The PDK used here is ASAP7 with modified .lib files: the timing, capacitance and power values were changed, while the .lef, .gds and wire RC files are unchanged. All results below are for the modified .lib, and differ from what the original PDK gives.

**config.mk**
```make
export PLATFORM = asap7
export DESIGN_NAME = aes_out_arbiter
export DESIGN_NICKNAME = d
export VERILOG_FILES = /design/src/rtl/aes_out_arbiter.sv
export SDC_FILE = /design/constraint.sdc
export NUM_CORES = 1
export LEC_CHECK = 0
export ABC_AREA = 0
export BUFFER_PORTS_ARGS = -buffer_cell BUFx2_ASAP7_75t_R
export CAP_MARGIN = 20
export CORE_MARGIN = 0.75
export CORE_UTILIZATION = 48
export CORNER = TC
export CTS_CLUSTER_DIAMETER = 10
export DETAILED_ROUTE_END_ITERATION = 7
export PLACE_DENSITY = 0.91
export REMOVE_ABC_BUFFERS = 1
export SYNTH_ARGS = -nofsm -noshare
export SYNTH_HDL_FRONTEND = slang
export SYNTH_SLANG_ARGS = --single-unit
export TC_NLDM_LIB_FILES = /design/modified/asap7sc7p5t_AO_RVT_TT_nldm_211120.lib /design/modified/asap7sc7p5t_INVBUF_RVT_TT_nldm_220122.lib /design/modified/asap7sc7p5t_OA_RVT_TT_nldm_211120.lib /design/modified/asap7sc7p5t_SIMPLE_RVT_TT_nldm_211120.lib /design/modified/asap7sc7p5t_SEQ_RVT_TT_nldm_220123.lib
```
**constraint.sdc**
```tcl
# times in ps, capacitances in fF
create_clock -name clk -period 240 [get_ports clk]
set_input_delay 24 -clock clk [delete_from_list [all_inputs] [get_ports clk]]
set_output_delay 24 -clock clk [all_outputs]
set_load 5 [all_outputs]
```
**src/rtl/aes_out_arbiter.sv**
```systemverilog
// Round-robin arbiter sharing the AXI-Stream master output FIFO between several
// AES result producers. A grant is held for a whole packet (up to the requester's
// tlast block); each accepted block is registered into a one-entry output buffer.
// Also produces the processing_done level used downstream to mark TLAST.

module aes_out_arbiter #(
    parameter int unsigned NUM_REQ       = 2,
    parameter int unsigned REQ_IDX_WIDTH = 1,
    parameter int unsigned DATA_WIDTH    = 128
) (
    input  logic                          clk,
    input  logic                          reset,
    input  logic [NUM_REQ-1:0]            req_tvalid,
    input  logic [NUM_REQ*DATA_WIDTH-1:0] req_tdata,
    input  logic [NUM_REQ-1:0]            req_tlast,
    output logic [NUM_REQ-1:0]            req_tready,
    output logic                          out_fifo_write_tvalid,
    output logic [DATA_WIDTH-1:0]         out_fifo_data,
    input  logic                          out_fifo_write_tready,
    input  logic                          out_fifo_almost_full,
    output logic                          processing_done,
    output logic [REQ_IDX_WIDTH-1:0]      grant_idx,
    output logic                          busy
);

    // Width needed to select one of NUM_REQ requesters.
    localparam int unsigned SelW = (NUM_REQ > 1) ? $clog2(NUM_REQ) : 1;
    // Reset grant index so that requester 0 is searched first.
    localparam logic [REQ_IDX_WIDTH-1:0] LastIdx = REQ_IDX_WIDTH'(NUM_REQ - 1);

    typedef enum logic [0:0] {
        StIdle,
        StLock
    } state_e;

    state_e                   state_q, state_d;
    logic [REQ_IDX_WIDTH-1:0] grant_idx_q, grant_idx_d;
    logic                     buf_valid_q, buf_valid_d;
    logic [DATA_WIDTH-1:0]    buf_data_q, buf_data_d;
    logic                     buf_last_q, buf_last_d;
    logic                     done_q, done_d;
    logic                     first_q, first_d;

    logic [SelW-1:0]          gsel;
    logic                     gnt_valid;
    logic                     gnt_last;
    logic [DATA_WIDTH-1:0]    gnt_data;
    logic                     lock_ready;
    logic                     accept;
    logic                     fifo_write;
    logic                     arb_found;
    logic [REQ_IDX_WIDTH-1:0] arb_idx;
    int unsigned              cand;

    assign gsel = grant_idx_q[SelW-1:0];

    // Round-robin search starting one past the last grant, wrapping around.
    always_comb begin
        arb_found = 1'b0;
        arb_idx   = grant_idx_q;
        cand      = 0;
        for (int unsigned off = 1; off <= NUM_REQ; off++) begin
            cand = (32'(grant_idx_q) + off) % NUM_REQ;
            if (!arb_found && req_tvalid[cand[SelW-1:0]]) begin
                arb_found = 1'b1;
                arb_idx   = REQ_IDX_WIDTH'(cand);
            end
        end
    end

    // Route the granted requester's stream signals and drive its ready.
    always_comb begin
        gnt_valid  = 1'b0;
        gnt_last   = 1'b0;
        gnt_data   = '0;
        req_tready = '0;
        // Ready may depend on FIFO ready combinationally, never on req_tvalid.
        lock_ready = (state_q == StLock) && (!buf_valid_q || out_fifo_write_tready);
        for (int unsigned i = 0; i < NUM_REQ; i++) begin
            if (gsel == SelW'(i)) begin
                gnt_valid     = req_tvalid[i];
                gnt_last      = req_tlast[i];
                gnt_data      = req_tdata[i*DATA_WIDTH +: DATA_WIDTH];
                req_tready[i] = lock_ready;
            end
        end
        accept     = lock_ready && gnt_valid;
        fifo_write = buf_valid_q && out_fifo_write_tready;
    end

    // Grant FSM next state: almost-full only gates new grants, not a locked packet.
    always_comb begin
        state_d     = state_q;
        grant_idx_d = grant_idx_q;
        first_d     = first_q;
        case (state_q)
            StIdle: begin
                if (arb_found && !out_fifo_almost_full) begin
                    grant_idx_d = arb_idx;
                    first_d     = 1'b1;
                    state_d     = StLock;
                end
            end
            StLock: begin
                if (accept) begin
                    first_d = 1'b0;
                    if (gnt_last) begin
                        state_d = StIdle;
                    end
                end
            end
            default: state_d = StIdle;
        endcase
    end

    // Output buffer next state; a same-cycle drain and load keeps it full.
    always_comb begin
        buf_valid_d = buf_valid_q;
        buf_data_d  = buf_data_q;
        buf_last_d  = buf_last_q;
        if (accept) begin
            buf_valid_d = 1'b1;
            buf_data_d  = gnt_data;
            buf_last_d  = gnt_last;
        end else if (out_fifo_write_tready) begin
            buf_valid_d = 1'b0;
        end
    end

    // Done sets when the tlast block is written; first beat of a new packet clears it.
    always_comb begin
        done_d = done_q;
        if (fifo_write && buf_last_q) begin
            done_d = 1'b1;
        end
        if (accept && first_q) begin
            done_d = 1'b0;
        end
    end

    // State registers with synchronous reset.
    always_ff @(posedge clk) begin
        if (reset) begin
            state_q     <= StIdle;
            grant_idx_q <= LastIdx;
            buf_valid_q <= 1'b0;
            buf_data_q  <= '0;
            buf_last_q  <= 1'b0;
            done_q      <= 1'b0;
            first_q     <= 1'b0;
        end else begin
            state_q     <= state_d;
            grant_idx_q <= grant_idx_d;
            buf_valid_q <= buf_valid_d;
            buf_data_q  <= buf_data_d;
            buf_last_q  <= buf_last_d;
            done_q      <= done_d;
            first_q     <= first_d;
        end
    end

    assign out_fifo_write_tvalid = buf_valid_q;
    assign out_fifo_data         = buf_data_q;
    assign processing_done       = done_q;
    assign grant_idx             = grant_idx_q;
    assign busy                  = (state_q == StLock) || buf_valid_q;

endmodule
```
**asap7_excerpts/config.mk**
```make
# From asap7/config.mk (excerpt)
# A value set with ?= is a default, which the design's own settings replace.
export DONT_USE_CELLS          = *x1p*_ASAP7* *xp*_ASAP7*
export DONT_USE_CELLS          += SDF* ICG*
export IO_PLACER_H             ?= M4
export IO_PLACER_V             ?= M5
export MIN_ROUTING_LAYER       ?= M2
export MIN_CLK_ROUTING_LAYER   ?= M4
export MAX_ROUTING_LAYER       ?= M7
```
**asap7_excerpts/tech.lef**
```lef
# From asap7/lef/asap7_tech_1x_201209.lef (excerpt)
LAYER M1
  TYPE ROUTING ;
  DIRECTION VERTICAL ;
  PITCH 0.036 ;
  WIDTH 0.018 ;
END M1
LAYER M2
  TYPE ROUTING ;
  DIRECTION HORIZONTAL ;
  WIDTH 0.018 ;
  PITCH 0.045 0.036 ;
END M2
LAYER M3
  TYPE ROUTING ;
  DIRECTION VERTICAL ;
  PITCH 0.036 ;
  WIDTH 0.018 ;
END M3
LAYER M4
  TYPE ROUTING ;
  DIRECTION HORIZONTAL ;
  PITCH 0.048 ;
  WIDTH 0.024 ;
END M4
LAYER M5
  TYPE ROUTING ;
  DIRECTION VERTICAL ;
  PITCH 0.048 ;
  WIDTH 0.024 ;
END M5
LAYER M6
  TYPE ROUTING ;
  DIRECTION HORIZONTAL ;
  PITCH 0.064 ;
  WIDTH 0.032 ;
END M6
LAYER M7
  TYPE ROUTING ;
  DIRECTION VERTICAL ;
  PITCH 0.064 ;
  WIDTH 0.032 ;
  TYPE ROUTING ;
  DIRECTION VERTICAL ;
END M7
# From asap7/lef/asap7sc7p5t_28_R_1x_220121a.lef (excerpt)
SITE asap7sc7p5t
  CLASS CORE ;
  SIZE 0.054 BY 0.270 ;
END asap7sc7p5t
```
**asap7_excerpts/setRC.tcl**
```tcl
# From asap7/setRC.tcl (excerpt)
# kohm/um and fF/um, for estimates until the routed wires are extracted.
set_layer_rc -layer M2 -resistance 4.62311E-02 -capacitance 1.84542E-01
set_layer_rc -layer M3 -resistance 3.63251E-02 -capacitance 1.53955E-01
set_layer_rc -layer M4 -resistance 2.03083E-02 -capacitance 1.89434E-01
set_layer_rc -layer M5 -resistance 1.93005E-02 -capacitance 1.71593E-01
set_layer_rc -layer M6 -resistance 1.18619E-02 -capacitance 1.76146E-01
set_layer_rc -layer M7 -resistance 1.25311E-02 -capacitance 1.47030E-01
set_wire_rc -signal -resistance 3.23151E-02 -capacitance 1.73323E-01
set_wire_rc -clock -resistance 5.13971E-02 -capacitance 1.44549E-01
```
**asap7_excerpts/modified/cells.lib**
```liberty
/* modified .lib: these are not the original PDK's values */
/* Excerpt of the modified library that the flow read. It holds, for a selection of cell families,
   the type with the most instances after synthesis of run 1. Some cells of the worst setup path
   after layout of run 1 are included. Delay tables are given for some arcs of that path, cut to the
   rows and columns near its slews and loads. Further tables are examples, with their first few
   index points only. Units and nominal conditions, the same in each file, are given once.
   Everything else is left out. */
/* /design/modified/asap7sc7p5t_AO_RVT_TT_nldm_211120.lib (modified) */
library (asap7sc7p5t_AO_RVT_TT_nldm_211120) {
  delay_model : table_lookup;
  capacitive_load_unit (1,ff);
  leakage_power_unit : "1pW";
  time_unit : "1ps";
  voltage_unit : "1V";
  nom_voltage : 0.7;
  lu_table_template (delay_template_7x7_x1) {
    variable_1 : input_net_transition;
    variable_2 : total_output_net_capacitance;
  }
  power_lut_template (power_template_7x7_x1) {
    variable_1 : input_transition_time;
    variable_2 : total_output_net_capacitance;
  }
  cell (AO21x1_ASAP7_75t_R) {
    area : 0.08748;
    leakage_power () {
      value : 230.533;
    }
    pin (Y) {
      direction : output;
      function : "(A1 * A2) + (B)";
      internal_power () {
        related_pin : "B";
        when : "(!A1 * !A2)";
        rise_power (power_template_7x7_x1) {
          index_1 ("5, 10");
          index_2 ("0.72, 1.44, 2.88");
          values ( \
            "0.100061, 0.104075, 0.107361", \
            "0.0959429, 0.0997296, 0.103136" \
          );
        }
      }
    }
    pin (A1) {
      direction : input;
      capacitance : 0.700592;
    }
    pin (A2) {
      direction : input;
      capacitance : 0.718225;
    }
    pin (B) {
      direction : input;
      capacitance : 0.719129;
    }
  }
  cell (AO21x2_ASAP7_75t_R) {
    area : 0.10206;
    pin (Y) {
      direction : output;
      function : "(A1 * A2) + (B)";
      timing () {
        related_pin : "A1";
        timing_sense : positive_unate;
        timing_type : combinational;
        cell_fall (delay_template_7x7_x1) {
          index_1 ("10, 20, 40");
          index_2 ("2.88, 5.76, 11.52, 23.04");
          values ( \
            "21.2927, 25.4906, 32.8534, 46.7534", \
            "23.6922, 27.8928, 35.2606, 49.1627", \
            "28.2218, 32.4238, 39.825, 53.7074" \
          );
        }
      }
    }
    pin (A1) {
      direction : input;
      capacitance : 0.700987;
    }
    pin (A2) {
      direction : input;
      capacitance : 0.720468;
    }
    pin (B) {
      direction : input;
      capacitance : 0.721282;
    }
  }
}
/* /design/modified/asap7sc7p5t_INVBUF_RVT_TT_nldm_220122.lib (modified) */
library (asap7sc7p5t_INVBUF_RVT_TT_nldm_211120) {
  lu_table_template (delay_template_7x7_x1) {
    variable_1 : input_net_transition;
    variable_2 : total_output_net_capacitance;
  }
  cell (BUFx2_ASAP7_75t_R) {
    area : 0.0729;
    leakage_power () {
      value : 229.196;
    }
    pin (Y) {
      direction : output;
      function : "A";
    }
    pin (A) {
      direction : input;
      capacitance : 0.518251;
    }
  }
  cell (BUFx6f_ASAP7_75t_R) {
    area : 0.1458;
    pin (Y) {
      direction : output;
      function : "A";
      timing () {
        related_pin : "A";
        timing_sense : positive_unate;
        timing_type : combinational;
        cell_fall (delay_template_7x7_x1) {
          index_1 ("5, 10, 20, 40");
          index_2 ("2.88, 5.76");
          values ( \
            "16.49, 18.8285", \
            "18.3932, 20.7336", \
            "22.1108, 24.4181", \
            "28.3646, 30.7864" \
          );
        }
      }
    }
    pin (A) {
      direction : input;
      capacitance : 1.16678;
    }
  }
  cell (INVx1_ASAP7_75t_R) {
    area : 0.04374;
    leakage_power () {
      value : 98.2249;
    }
    pin (Y) {
      direction : output;
      function : "!A";
    }
    pin (A) {
      direction : input;
      capacitance : 0.675722;
    }
  }
  cell (INVx4_ASAP7_75t_R) {
    area : 0.08748;
    pin (Y) {
      direction : output;
      function : "!A";
      timing () {
        related_pin : "A";
        timing_sense : negative_unate;
        timing_type : combinational;
        cell_fall (delay_template_7x7_x1) {
          index_1 ("20, 40, 80");
          index_2 ("2.88, 5.76");
          values ( \
            "9.0093, 12.1468", \
            "11.7995, 16.1867", \
            "15.3605, 21.433" \
          );
        }
      }
    }
    pin (A) {
      direction : input;
      capacitance : 2.54673;
    }
  }
}
/* /design/modified/asap7sc7p5t_OA_RVT_TT_nldm_211120.lib (modified) */
library (asap7sc7p5t_OA_RVT_TT_nldm_211120) {
  lu_table_template (delay_template_7x7_x1) {
    variable_1 : input_net_transition;
    variable_2 : total_output_net_capacitance;
  }
  power_lut_template (power_template_7x7_x1) {
    variable_1 : input_transition_time;
    variable_2 : total_output_net_capacitance;
  }
  cell (OA211x2_ASAP7_75t_R) {
    area : 0.11664;
    leakage_power () {
      value : 255.098;
    }
    pin (Y) {
      direction : output;
      function : "(A1 * B * C) + (A2 * B * C)";
      timing () {
        related_pin : "A1";
        timing_sense : positive_unate;
        timing_type : combinational;
        cell_rise (delay_template_7x7_x1) {
          index_1 ("80, 160");
          index_2 ("1.44, 2.88, 5.76");
          values ( \
            "30.3502, 33.2257, 37.9548", \
            "37.8927, 40.8503, 45.6885" \
          );
        }
      }
      internal_power () {
        related_pin : "C";
        when : "(!A1 * A2 * B)";
        rise_power (power_template_7x7_x1) {
          index_1 ("5, 10, 20");
          index_2 ("1.44, 2.88");
          values ( \
            "0.116769, 0.120604", \
            "0.115546, 0.119468", \
            "0.114675, 0.118296" \
          );
        }
      }
    }
    pin (A1) {
      direction : input;
      capacitance : 0.546663;
    }
    pin (A2) {
      direction : input;
      capacitance : 0.578937;
    }
    pin (B) {
      direction : input;
      capacitance : 0.441069;
    }
    pin (C) {
      direction : input;
      capacitance : 0.452988;
    }
  }
}
/* /design/modified/asap7sc7p5t_SIMPLE_RVT_TT_nldm_211120.lib (modified) */
library (asap7sc7p5t_SIMPLE_RVT_TT_nldm_211120) {
  lu_table_template (delay_template_7x7_x1) {
    variable_1 : input_net_transition;
    variable_2 : total_output_net_capacitance;
  }
  cell (AND2x2_ASAP7_75t_R) {
    area : 0.08748;
    leakage_power () {
      value : 251.64;
    }
    pin (Y) {
      direction : output;
      function : "(A * B)";
      timing () {
        related_pin : "A";
        timing_sense : positive_unate;
        timing_type : combinational;
        cell_rise (delay_template_7x7_x1) {
          index_1 ("5, 10, 20");
          index_2 ("1.44, 2.88");
          values ( \
            "14.52, 17.1975", \
            "15.4251, 18.0945", \
            "17.1501, 19.8149" \
          );
        }
      }
    }
    pin (A) {
      direction : input;
      capacitance : 0.468826;
    }
    pin (B) {
      direction : input;
      capacitance : 0.510532;
    }
  }
  cell (NAND2x1_ASAP7_75t_R) {
    area : 0.08748;
    leakage_power () {
      value : 128.642;
    }
    pin (Y) {
      direction : output;
      function : "(!A) + (!B)";
    }
    pin (A) {
      direction : input;
      capacitance : 1.00999;
    }
    pin (B) {
      direction : input;
      capacitance : 1.01014;
    }
  }
  cell (NAND2x2_ASAP7_75t_R) {
    area : 0.1458;
    pin (Y) {
      direction : output;
      function : "(!A) + (!B)";
      timing () {
        related_pin : "B";
        timing_sense : negative_unate;
        timing_type : combinational;
        cell_rise (delay_template_7x7_x1) {
          index_1 ("10, 20, 40, 80");
          index_2 ("2.88, 5.76, 11.52");
          values ( \
            "9.20853, 13.2635, 21.2655", \
            "11.6743, 15.733, 23.7002", \
            "15.626, 20.7566, 28.9881", \
            "21.3195, 28.2276, 38.6419" \
          );
        }
      }
    }
    pin (A) {
      direction : input;
      capacitance : 1.96049;
    }
    pin (B) {
      direction : input;
      capacitance : 2.08031;
    }
  }
  cell (NOR2x2_ASAP7_75t_R) {
    area : 0.1458;
    leakage_power () {
      value : 206.799;
    }
    pin (Y) {
      direction : output;
      function : "(!A * !B)";
      timing () {
        related_pin : "A";
        timing_sense : negative_unate;
        timing_type : combinational;
        cell_rise (delay_template_7x7_x1) {
          index_1 ("5, 10, 20");
          index_2 ("1.44, 2.88");
          values ( \
            "9.23624, 12.069", \
            "10.7133, 13.5644", \
            "13.0431, 16.2276" \
          );
        }
      }
    }
    pin (A) {
      direction : input;
      capacitance : 1.7184;
    }
    pin (B) {
      direction : input;
      capacitance : 1.82524;
    }
  }
  cell (OR3x1_ASAP7_75t_R) {
    area : 0.08748;
    leakage_power () {
      value : 110.641;
    }
    pin (Y) {
      direction : output;
      function : "(A) + (B) + (C)";
      timing () {
        related_pin : "A";
        timing_sense : positive_unate;
        timing_type : combinational;
        cell_rise (delay_template_7x7_x1) {
          index_1 ("5, 10, 20");
          index_2 ("0.72, 1.44");
          values ( \
            "12.1073, 14.8921", \
            "13.6322, 16.4118", \
            "16.2484, 19.0347" \
          );
        }
      }
    }
    pin (A) {
      direction : input;
      capacitance : 0.561934;
    }
    pin (B) {
      direction : input;
      capacitance : 0.525409;
    }
    pin (C) {
      direction : input;
      capacitance : 0.525681;
    }
  }
}
/* /design/modified/asap7sc7p5t_SEQ_RVT_TT_nldm_220123.lib (modified) */
library (asap7sc7p5t_SEQ_RVT_TT_nldm_220123) {
  lu_table_template (delay_template_7x7) {
    variable_1 : input_net_transition;
    variable_2 : total_output_net_capacitance;
  }
  power_lut_template (passive_power_template_7x1) {
    variable_1 : input_transition_time;
  }
  cell (DFFHQNx1_ASAP7_75t_R) {
    area : 0.2916;
    leakage_power () {
      value : 420.419;
    }
    pin (QN) {
      direction : output;
      function : "IQN";
    }
    pin (CLK) {
      direction : input;
      capacitance : 0.446252;
      internal_power () {
        when : "(!D * !QN)";
        fall_power (passive_power_template_7x1) {
          index_1 ("5, 10, 20");
          values ( \
            "0.418901, 0.416396, 0.412089" \
          );
        }
      }
    }
    pin (D) {
      direction : input;
      capacitance : 0.525293;
    }
    ff (IQN,IQNN) {
      clocked_on : "CLK";
      next_state : "!D";
    }
  }
  cell (DFFHQNx2_ASAP7_75t_R) {
    area : 0.30618;
    pin (QN) {
      direction : output;
      function : "IQN";
      timing () {
        related_pin : "CLK";
        timing_sense : non_unate;
        timing_type : rising_edge;
        cell_rise (delay_template_7x7) {
          index_1 ("10, 20");
          index_2 ("2.88, 5.76, 11.52");
          values ( \
            "53.5647, 61.3306, 73.8209", \
            "56.38, 64.148, 76.6383" \
          );
        }
      }
    }
    pin (CLK) {
      direction : input;
      capacitance : 0.446367;
    }
    pin (D) {
      direction : input;
      capacitance : 0.525487;
    }
    ff (IQN,IQNN) {
      clocked_on : "CLK";
      next_state : "!D";
    }
  }
}
```
The following results are with the modified .lib, not the original.
Use of the excerpt's cells after synthesis of run 1:

Instances and area
* AO21x1: number 259, area of all instances 22.657 sq um
* DFFHQNx1: number 134, area of all instances 39.074 sq um
* AND2x2: number 134, area of all instances 11.722 sq um
* INVx1: number 133, area of all instances 5.817 sq um
* OA211x2: number 129, area of all instances 15.047 sq um
* BUFx2: number 55, area of all instances 4.010 sq um
* BUFx6f: number 10, area of all instances 1.458 sq um
* NOR2x2: number 2, area of all instances 0.292 sq um
* NAND2x1: number 2, area of all instances 0.175 sq um
* AO21x2: number 1, area of all instances 0.102 sq um
* OR3x1: number 1, area of all instances 0.087 sq um
* other types (8): number 28, area of all instances 2.785 sq um
* total: number 888, area of all instances 103.226 sq um

Slew, load and delay along the final worst setup path of run 1:

With extracted wires. A load is pins plus wire; the timer also models wire resistance, so a delay can differ from the table's value at that load.

* path type: register to register
* launch clock arrival: 85.2 ps

Arcs
* DFFHQNx2: timing arc CLK -> QN, edge in and out rise -> rise, wire delay to the input 0.0 ps, input transition 17.1 ps, fanout 3, output load 4.90 fF, cell delay 60.8 ps, arrival at the output 146.0 ps
* INVx4: timing arc A -> Y, edge in and out rise -> fall, wire delay to the input 0.5 ps, input transition 34.1 ps, fanout 3, output load 4.33 fF, cell delay 12.8 ps, arrival at the output 159.4 ps
* BUFx6f: timing arc A -> Y, edge in and out fall -> fall, wire delay to the input 0.3 ps, input transition 15.1 ps, fanout 1, output load 1.29 fF, cell delay 19.0 ps, arrival at the output 178.7 ps
* BUFx6f: timing arc A -> Y, edge in and out fall -> fall, wire delay to the input 0.1 ps, input transition 6.4 ps, fanout 4, output load 4.29 fF, cell delay 18.0 ps, arrival at the output 196.8 ps
* AO21x2: timing arc A1 -> Y, edge in and out fall -> fall, wire delay to the input 0.5 ps, input transition 10.4 ps, fanout 5, output load 8.30 fF, cell delay 28.6 ps, arrival at the output 225.9 ps
* NAND2x2: timing arc B -> Y, edge in and out fall -> rise, wire delay to the input 0.4 ps, input transition 26.0 ps, fanout 2, output load 4.81 fF, cell delay 15.6 ps, arrival at the output 241.9 ps
* BUFx24: timing arc A -> Y, edge in and out rise -> rise, wire delay to the input 0.4 ps, input transition 20.1 ps, fanout 74, output load 54.13 fF, cell delay 30.8 ps, arrival at the output 273.1 ps
* OA211x2: timing arc A1 -> Y, edge in and out rise -> rise, wire delay to the input 34.9 ps, input transition 112.9 ps, fanout 1, output load 1.00 fF, cell delay 32.6 ps, arrival at the output 340.6 ps

* data arrival time: 340.7 ps
* required time: 313.0 ps
* slack: -27.7 ps

The following results are with the modified .lib, not the original.
==> results of run 1 <==
[routing by layer]
| metal | GRT usage (%) | wire [um] | vias to the layer above |
|---|---|---|---|
| M7 | 0 | 0 | - |
| M6 | 0 | 0 | 0 |
| M5 | 6.89 | 376 | 2 |
| M4 | 6.83 | 714 | 396 |
| M3 | 36.7 | 2350 | 1684 |
| M2 | 30.0 | 1130 | 6514 |
| M1 | - | - | 4629 |
[area by class of cell]
class | instances | area (um^2)
Multi-Input combinational cell | 536 | 51.3
Inverter | 134 | 5.93
Tap cell | 108 | 3.15
Clock buffer | 22 | 4.72
Timing Repair Buffer | 886 | 70.3
Fill cell | 624 | 38.0
Sequential cell | 134 | 39.1
Clock inverter | 9 | 0.802
[state kept, by name, summed over array words and instances, names as in the netlist]
signal	count
processing_done	1
grant_idx	1
out_fifo_data	128
first_q	1
buf_last_q	1
out_fifo_write_tvalid	1
state_q	1
[per-stage QoR]
stage               instances  power (uW)  cell area (um^2)
floorplan                 804         962              96.1
global placement         1329        1100               132
detailed placement       1329        1110               132
CTS                      1649        1750               160
global route             1829        1900               175
finish                   1829        1870               175
[worst max-delay path, stage by stage, from the launching register on]
cell and delay (ps):
DFFHQNx2 61, INVx4 13, BUFx6f 19, BUFx6f 18, AO21x2 29, NAND2x2 16, BUFx24 31, OA211x2 33
[final timing paths]
| kind | startpoint | end | slack [ps] | cells after the start |
|---|---|---|---|---|
| min | req_tdata[106] | out_fifo_data[106]$_SDFFE_PP0P_ | 2 | 5 |
| max | grant_idx$_SDFFE_PP1P_ | out_fifo_data[75]$_SDFFE_PP0P_ | -28 | 7 |
| min reg2reg | first_q$_SDFFE_PP0P_ | first_q$_SDFFE_PP0P_ | 60 | 2 |
| max reg2reg | grant_idx$_SDFFE_PP1P_ | out_fifo_data[75]$_SDFFE_PP0P_ | -28 | 7 |
[cells in the final DEF, fill, tap and decap left out, types with 9 or more instances in the layout]
cell / Yosys / routed
INVx1: 133 / 131
BUFx6f: 10 / 15
AO21x1: 259 / 259
AND2x2: 134 / 132
BUFx3: 19 / 18
BUFx16f: 0 / 9
BUFx10: 0 / 17
DFFHQNx1: 134 / 133
BUFx12f: 0 / 9
OA211x2: 129 / 129
BUFx2: 55 / 830
[logic make-up (layout without fill, tap and decap cells)]
group | Yosys count | after routing
and+or+nand+nor | 141 | 141
DFF | 134 | 134
AOI/OAI and AO/OA | 395 | 395
buffers and inverters | 218 | 1051
[timing repair]
item                                    in CTS  in global routing
resized for setup                           23                 31
endpoints found under the setup margin       3                138
hold endpoints to repair                   134                 93
pin swaps                                    4                 29
hold buffers                               276                161
setup buffers                                9                 14
gates cloned                                 4                  9
[power breakdown]
group | leakage [uW] | switching, uW | total [uW] | internal, uW
clock | 0.0138 | 304 | 592 | 288
sequential | 0.0546 | 18.7 | 558 | 539
combinational | 0.248 | 398 | 722 | 324
==> flow_summary.json, run 1 <==
{
  "synth_most_common_cell": "AO21x1",
  "final_net_count": 1973,
  "crit_fanout": 74,
  "synth.top_cells.by_area": "DFFHQNx1, AO21x1, OA211x2",
  "fin_crit_sh_pct": 112,
  "synth-simple-area-share_pct": 12.1,
  "ys_ff_latch": 134,
  "holdWs_ps": 2.04,
  "violations": "negative setup slack",
  "synth_fa_ha_area_share_pct": 0,
  "insertion_delay_ps": 87,
  "worst_ep_arrival_time_ps": 341,
  "worstSetupEndpointType": "flip-flop",
  "htreeDepth": 4,
  "layout-drive-gt1-share_pct": 69.1,
  "ios": 398,
  "netlist_top_cells_count": "AO21x1, AND2x2, DFFHQNx1, INVx1, OA211x2",
  "synth_xor_xnor_area_share_pct": 0,
  "wl_per_cell_um": 2.50,
  "drt.antenna.violating_nets": 0,
  "yosys_warnings": 1,
  "ys_seq_area_share_pct": 37.9,
  "synth_compound_area_share_pct": 37.5,
  "final.setup.tns_ps": -1269,
  "clockRootBuffer": "BUFx4",
  "globalplace.congestion": 0.572,
  "grt_overflow": 0,
  "rsz0062_at_grt": "yes",
  "vias": 13200,
  "slew_viol_final": 0,
  "vdd_drop_max_mv": 4.88,
  "viasPerCell": 7.23,
  "start_util_pct": 48.4,
  "fin_skew_ps": 5.88,
  "die_w_um": 16.2,
  "synth-async-reset-ratio_pct": 0,
  "cap_violations": 0,
  "synth_comb_area_leader": "compound AO/OA/AOI/OAI gates",
  "numPortBuffers": 397,
  "track_usage_pct": 16.5,
  "fmax_ghz": 3.74,
  "netlist_instances": 888,
  "cts_tree": "done",
  "grt_pass1_vias": 11400,
  "route.detailed.drc": 0,
  "finalWirelength_mm": 4.57,
  "yosys.area.top_type": "DFFHQNx1",
  "tightest_slew_ps": 177,
  "drt_pass1_iterations": 6,
  "leakagePower_uw": 0.316,
  "die_area_um2": 261,
  "synth_area_um2": 103,
  "status": "complete, but fails checks",
  "grt_pass1_wl_mm": 5.54,
  "min_path_type": "in -> reg",
  "powerDensity_nw_per_um2": 10700,
  "cts_buffer_depth": 2,
  "rows": 54,
  "pre_cts_ws_ps": 22.4,
  "cts_made_buffers": 17,
  "start_kind": "flip-flop",
  "synth_top_area_share_pct": 37.9,
  "drt-initial-drc-count": 302,
  "num_antenna_cells": 0,
  "hpwlAfterDp_mm": 2.01,
  "utilization_pct": 82.2,
  "ys.flop_type": "DFFHQNx1",
  "hold_viol": 0,
  "die_y_um": 16.2,
  "core_um2": 213,
  "grt_start_max_net_pins": 76,
  "crit_type": "reg -> reg",
  "cts.reportedPaths.clkPinSlew_ps": 19,
  "area_growth_pct": 69.9,
  "finalCriticalPeriod_ps": 268,
  "timing.final.ws_setup_ps": -27.7,
  "avgSynthCellArea_um2": 0.116,
  "ys_types": 19,
  "maxSlewHeadroom_pct": 44.7,
  "clock_sinks": 134,
  "setup_violations": 105,
  "cp.required_ps": 313
}
(Power assumes the default switching activity.)
==> run 2, diff against run 1 <==
Settings changed: CORE_MARGIN 0.75 to 1, SLEW_MARGIN set to 20.
Clock period 240 ps to 294 ps, I/O delays scaled along.
The following results are with the modified .lib, not the original.
==> run 2 against run 1 <==
  * The flow still finishes with violations (negative setup slack)
  * Register-to-register slack better by 44 ps
  * Non-clock buffer count shrank 69
  * Total power fell by 24%
  * Critical path depth fell by 4
  * Worst setup slack got worse by 2.9 ps
  * Combinational power decreased by 24%
  * Sequential power is 18% lower
  * Sequential share of layout area rose by 1.3 points
  * Final cell count is 3.8% lower
  * Hold slack improved by 5.3 ps
  * Critical endpoint is now req_tready[0]
==> flow_summary.json, run 2 (same netlist as run 1, synthesis figures left out) <==
{
  "area_growth_pct": 60.6,
  "top_layer": "M5",
  "htreeDepth": 4,
  "cp_cell_sequence": "BUFx12f > AND2x4 > BUFx2",
  "route.m4.wl_um": 593,
  "vias": 12300,
  "clockRootBuffer": "BUFx4",
  "final_cell_mix": "BUFx2, AO21x1, DFFHQNx1, INVx1, AND2x2",
  "setup_violations": 1,
  "r2r_start": "grant_idx$_SDFFE_PP1P_",
  "fin_crit_sh_pct": 110,
  "power_frac_clock_pct": 29.4,
  "place_inst": 1323,
  "cts_tree": "done",
  "p_int_uw": 879,
  "finalWirelength_mm": 4.01,
  "hpwlAfterDp_mm": 2.11,
  "status": "complete, but fails checks",
  "slowest_delay_ps": 60,
  "start_util_pct": 48.4,
  "powerDensity_nw_per_um2": 8590,
  "maxSlewHeadroom_pct": 27.5,
  "place_area_um2": 130,
  "drt_pass1_iterations": 5,
  "numPortBuffers": 397,
  "design_area_um2": 166,
  "route.detailed.drc": 0,
  "final.setup.tns_ps": -30.6,
  "rows": 54,
  "fin_skew_ps": 6.47,
  "drt-m2-wl_mm": 1.08,
  "final_net_count": 1904,
  "core_um2": 213,
  "num_antenna_cells": 0,
  "utilization_pct": 77.7,
  "clock_sinks": 134,
  "vdd_drop_max_mv": 4.02,
  "hold_viol": 0,
  "multi_input_area_um2": 51.3,
  "finalCriticalPeriod_ps": 325,
  "track_usage_pct": 14.7,
  "rsz0062_at_grt": "yes",
  "wl_per_cell_um": 2.28,
  "die_y_um": 16.7,
  "grt_pass1_vias": 10900,
  "leakagePower_uw": 0.290,
  "cp.required_ps": 265,
  "grt_pass1_wl_mm": 5.31,
  "violations": "negative setup slack",
  "min_path_type": "in -> reg",
  "largest_register_ffs": 128,
  "layout-drive-gt1-share_pct": 67.7,
  "p_sw_share_pct": 38.3,
  "switchingPower_uw": 545,
  "cts_buffer_depth": 2,
  "die_area_um2": 278,
  "seq_area_um2": 39.1,
  "ios": 398,
  "fmax_ghz": 3.08,
  "tightest_slew_ps": 232,
  "worstSetupEndpointType": "output pin",
  "critPathSlowestCell": "DFFHQNx2",
  "timing.final.ws_setup_ps": -30.6,
  "start_kind": "flip-flop",
  "holdWs_ps": 7.33,
  "grt_start_max_net_pins": 102,
  "worst_ep_arrival_time_ps": 295,
  "cts.reportedPaths.clkPinSlew_ps": 17,
  "detailroute.wirelength.m3_mm": 2.05,
  "grt_overflow": 0,
  "num-fill-cells": 733,
  "final_common_cell": "BUFx2",
  "drt-initial-drc-count": 262,
  "insertion_delay_ps": 87,
  "p_seq_share_pct": 32.0,
  "drt.antenna.violating_nets": 0,
  "slew_viol_final": 0,
  "viasPerCell": 7.01,
  "cts_made_buffers": 17,
  "crit_fanout": 101,
  "min-delay-start": "req_tdata[43]",
  "instances_no_fill": 1759,
  "cap_violations": 0,
  "crit_type": "reg -> out",
  "pwr-share-comb_pct": 38.6,
  "globalplace.congestion": 0.564,
  "die_w_um": 16.7,
  "startpoint": "grant_idx$_SDFFE_PP1P_"
}
==> run 2: cell count changes in the layout (fill, tap and decap cells not counted), moves of 4 or more <==
cell,change
BUFx2,-35
INVx3,+5
BUFx3,-12
BUFx12f,-7
BUFx16f,-6
INVx5,-4
BUFx6f,-5
BUFx8,-4
==> run 2: what timing repair did <==
item,CTS,global route
pin swaps,0,1
setup endpoints to repair,3,3
resized for setup,5,11
hold buffers,271,129
hold endpoints to repair,134,45
cloned,0,2
setup buffers,0,4
==> run 2: critical path, delay by kind of cell (launching register included) <==
kind | cells | cell delay, ps
flip-flops | 1 | 60
buffers and inverters | 2 | 59
AND/OR/NAND/NOR | 1 | 37
==> run 2: path summary, 6_finish.rpt <==
kind,end,slack [ps],cells past startpoint
min reg2reg,processing_done$_SDFFE_PP0P_,56,1
min,out_fifo_data[43]$_SDFFE_PP0P_,7,5
max,req_tready[0],-31,3
max reg2reg,out_fifo_data[74]$_SDFFE_PP0P_,16,7
==> run 2: power groups by stage <==
| stage | Clock (uW) | Combinational, uW | Sequential (uW) |
|---|---|---|---|
| 2_1_floorplan | 0 | 312 | 473 |
| 3_3_place_gp | 0 | 428 | 467 |
| 3_5_place_dp | 0 | 432 | 468 |
| 4_1_cts | 414 | 491 | 455 |
| 5_1_grt | 434 | 566 | 456 |
| 6_report | 419 | 550 | 456 |
==> run 2: area by class of cell <==
class | instances | area share (%)
timing repair buffer | 817 | 37.2
multi-input combinational | 536 | 30.9
sequential | 134 | 23.6
inverter | 134 | 3.59
clock buffer | 19 | 2.33
tap | 108 | 1.90
clock inverter | 11 | 0.510
==> run 2: per-layer routing <==
metal	track usage [%]	up-vias
M7	0	-
M6	0	0
M5	6.38	0
M4	7.11	321
M3	31.0	1378
M2	27.4	6150
M1	-	4490
==> run 2: through the flow <==
stage                     power, uW  setup slack [ps]
after floorplan                 785              -787
after global placement          895              66.3
after detailed placement        899              64.7
after CTS                      1360             0.215
after global routing           1460             -29.1
final                          1420             -30.6
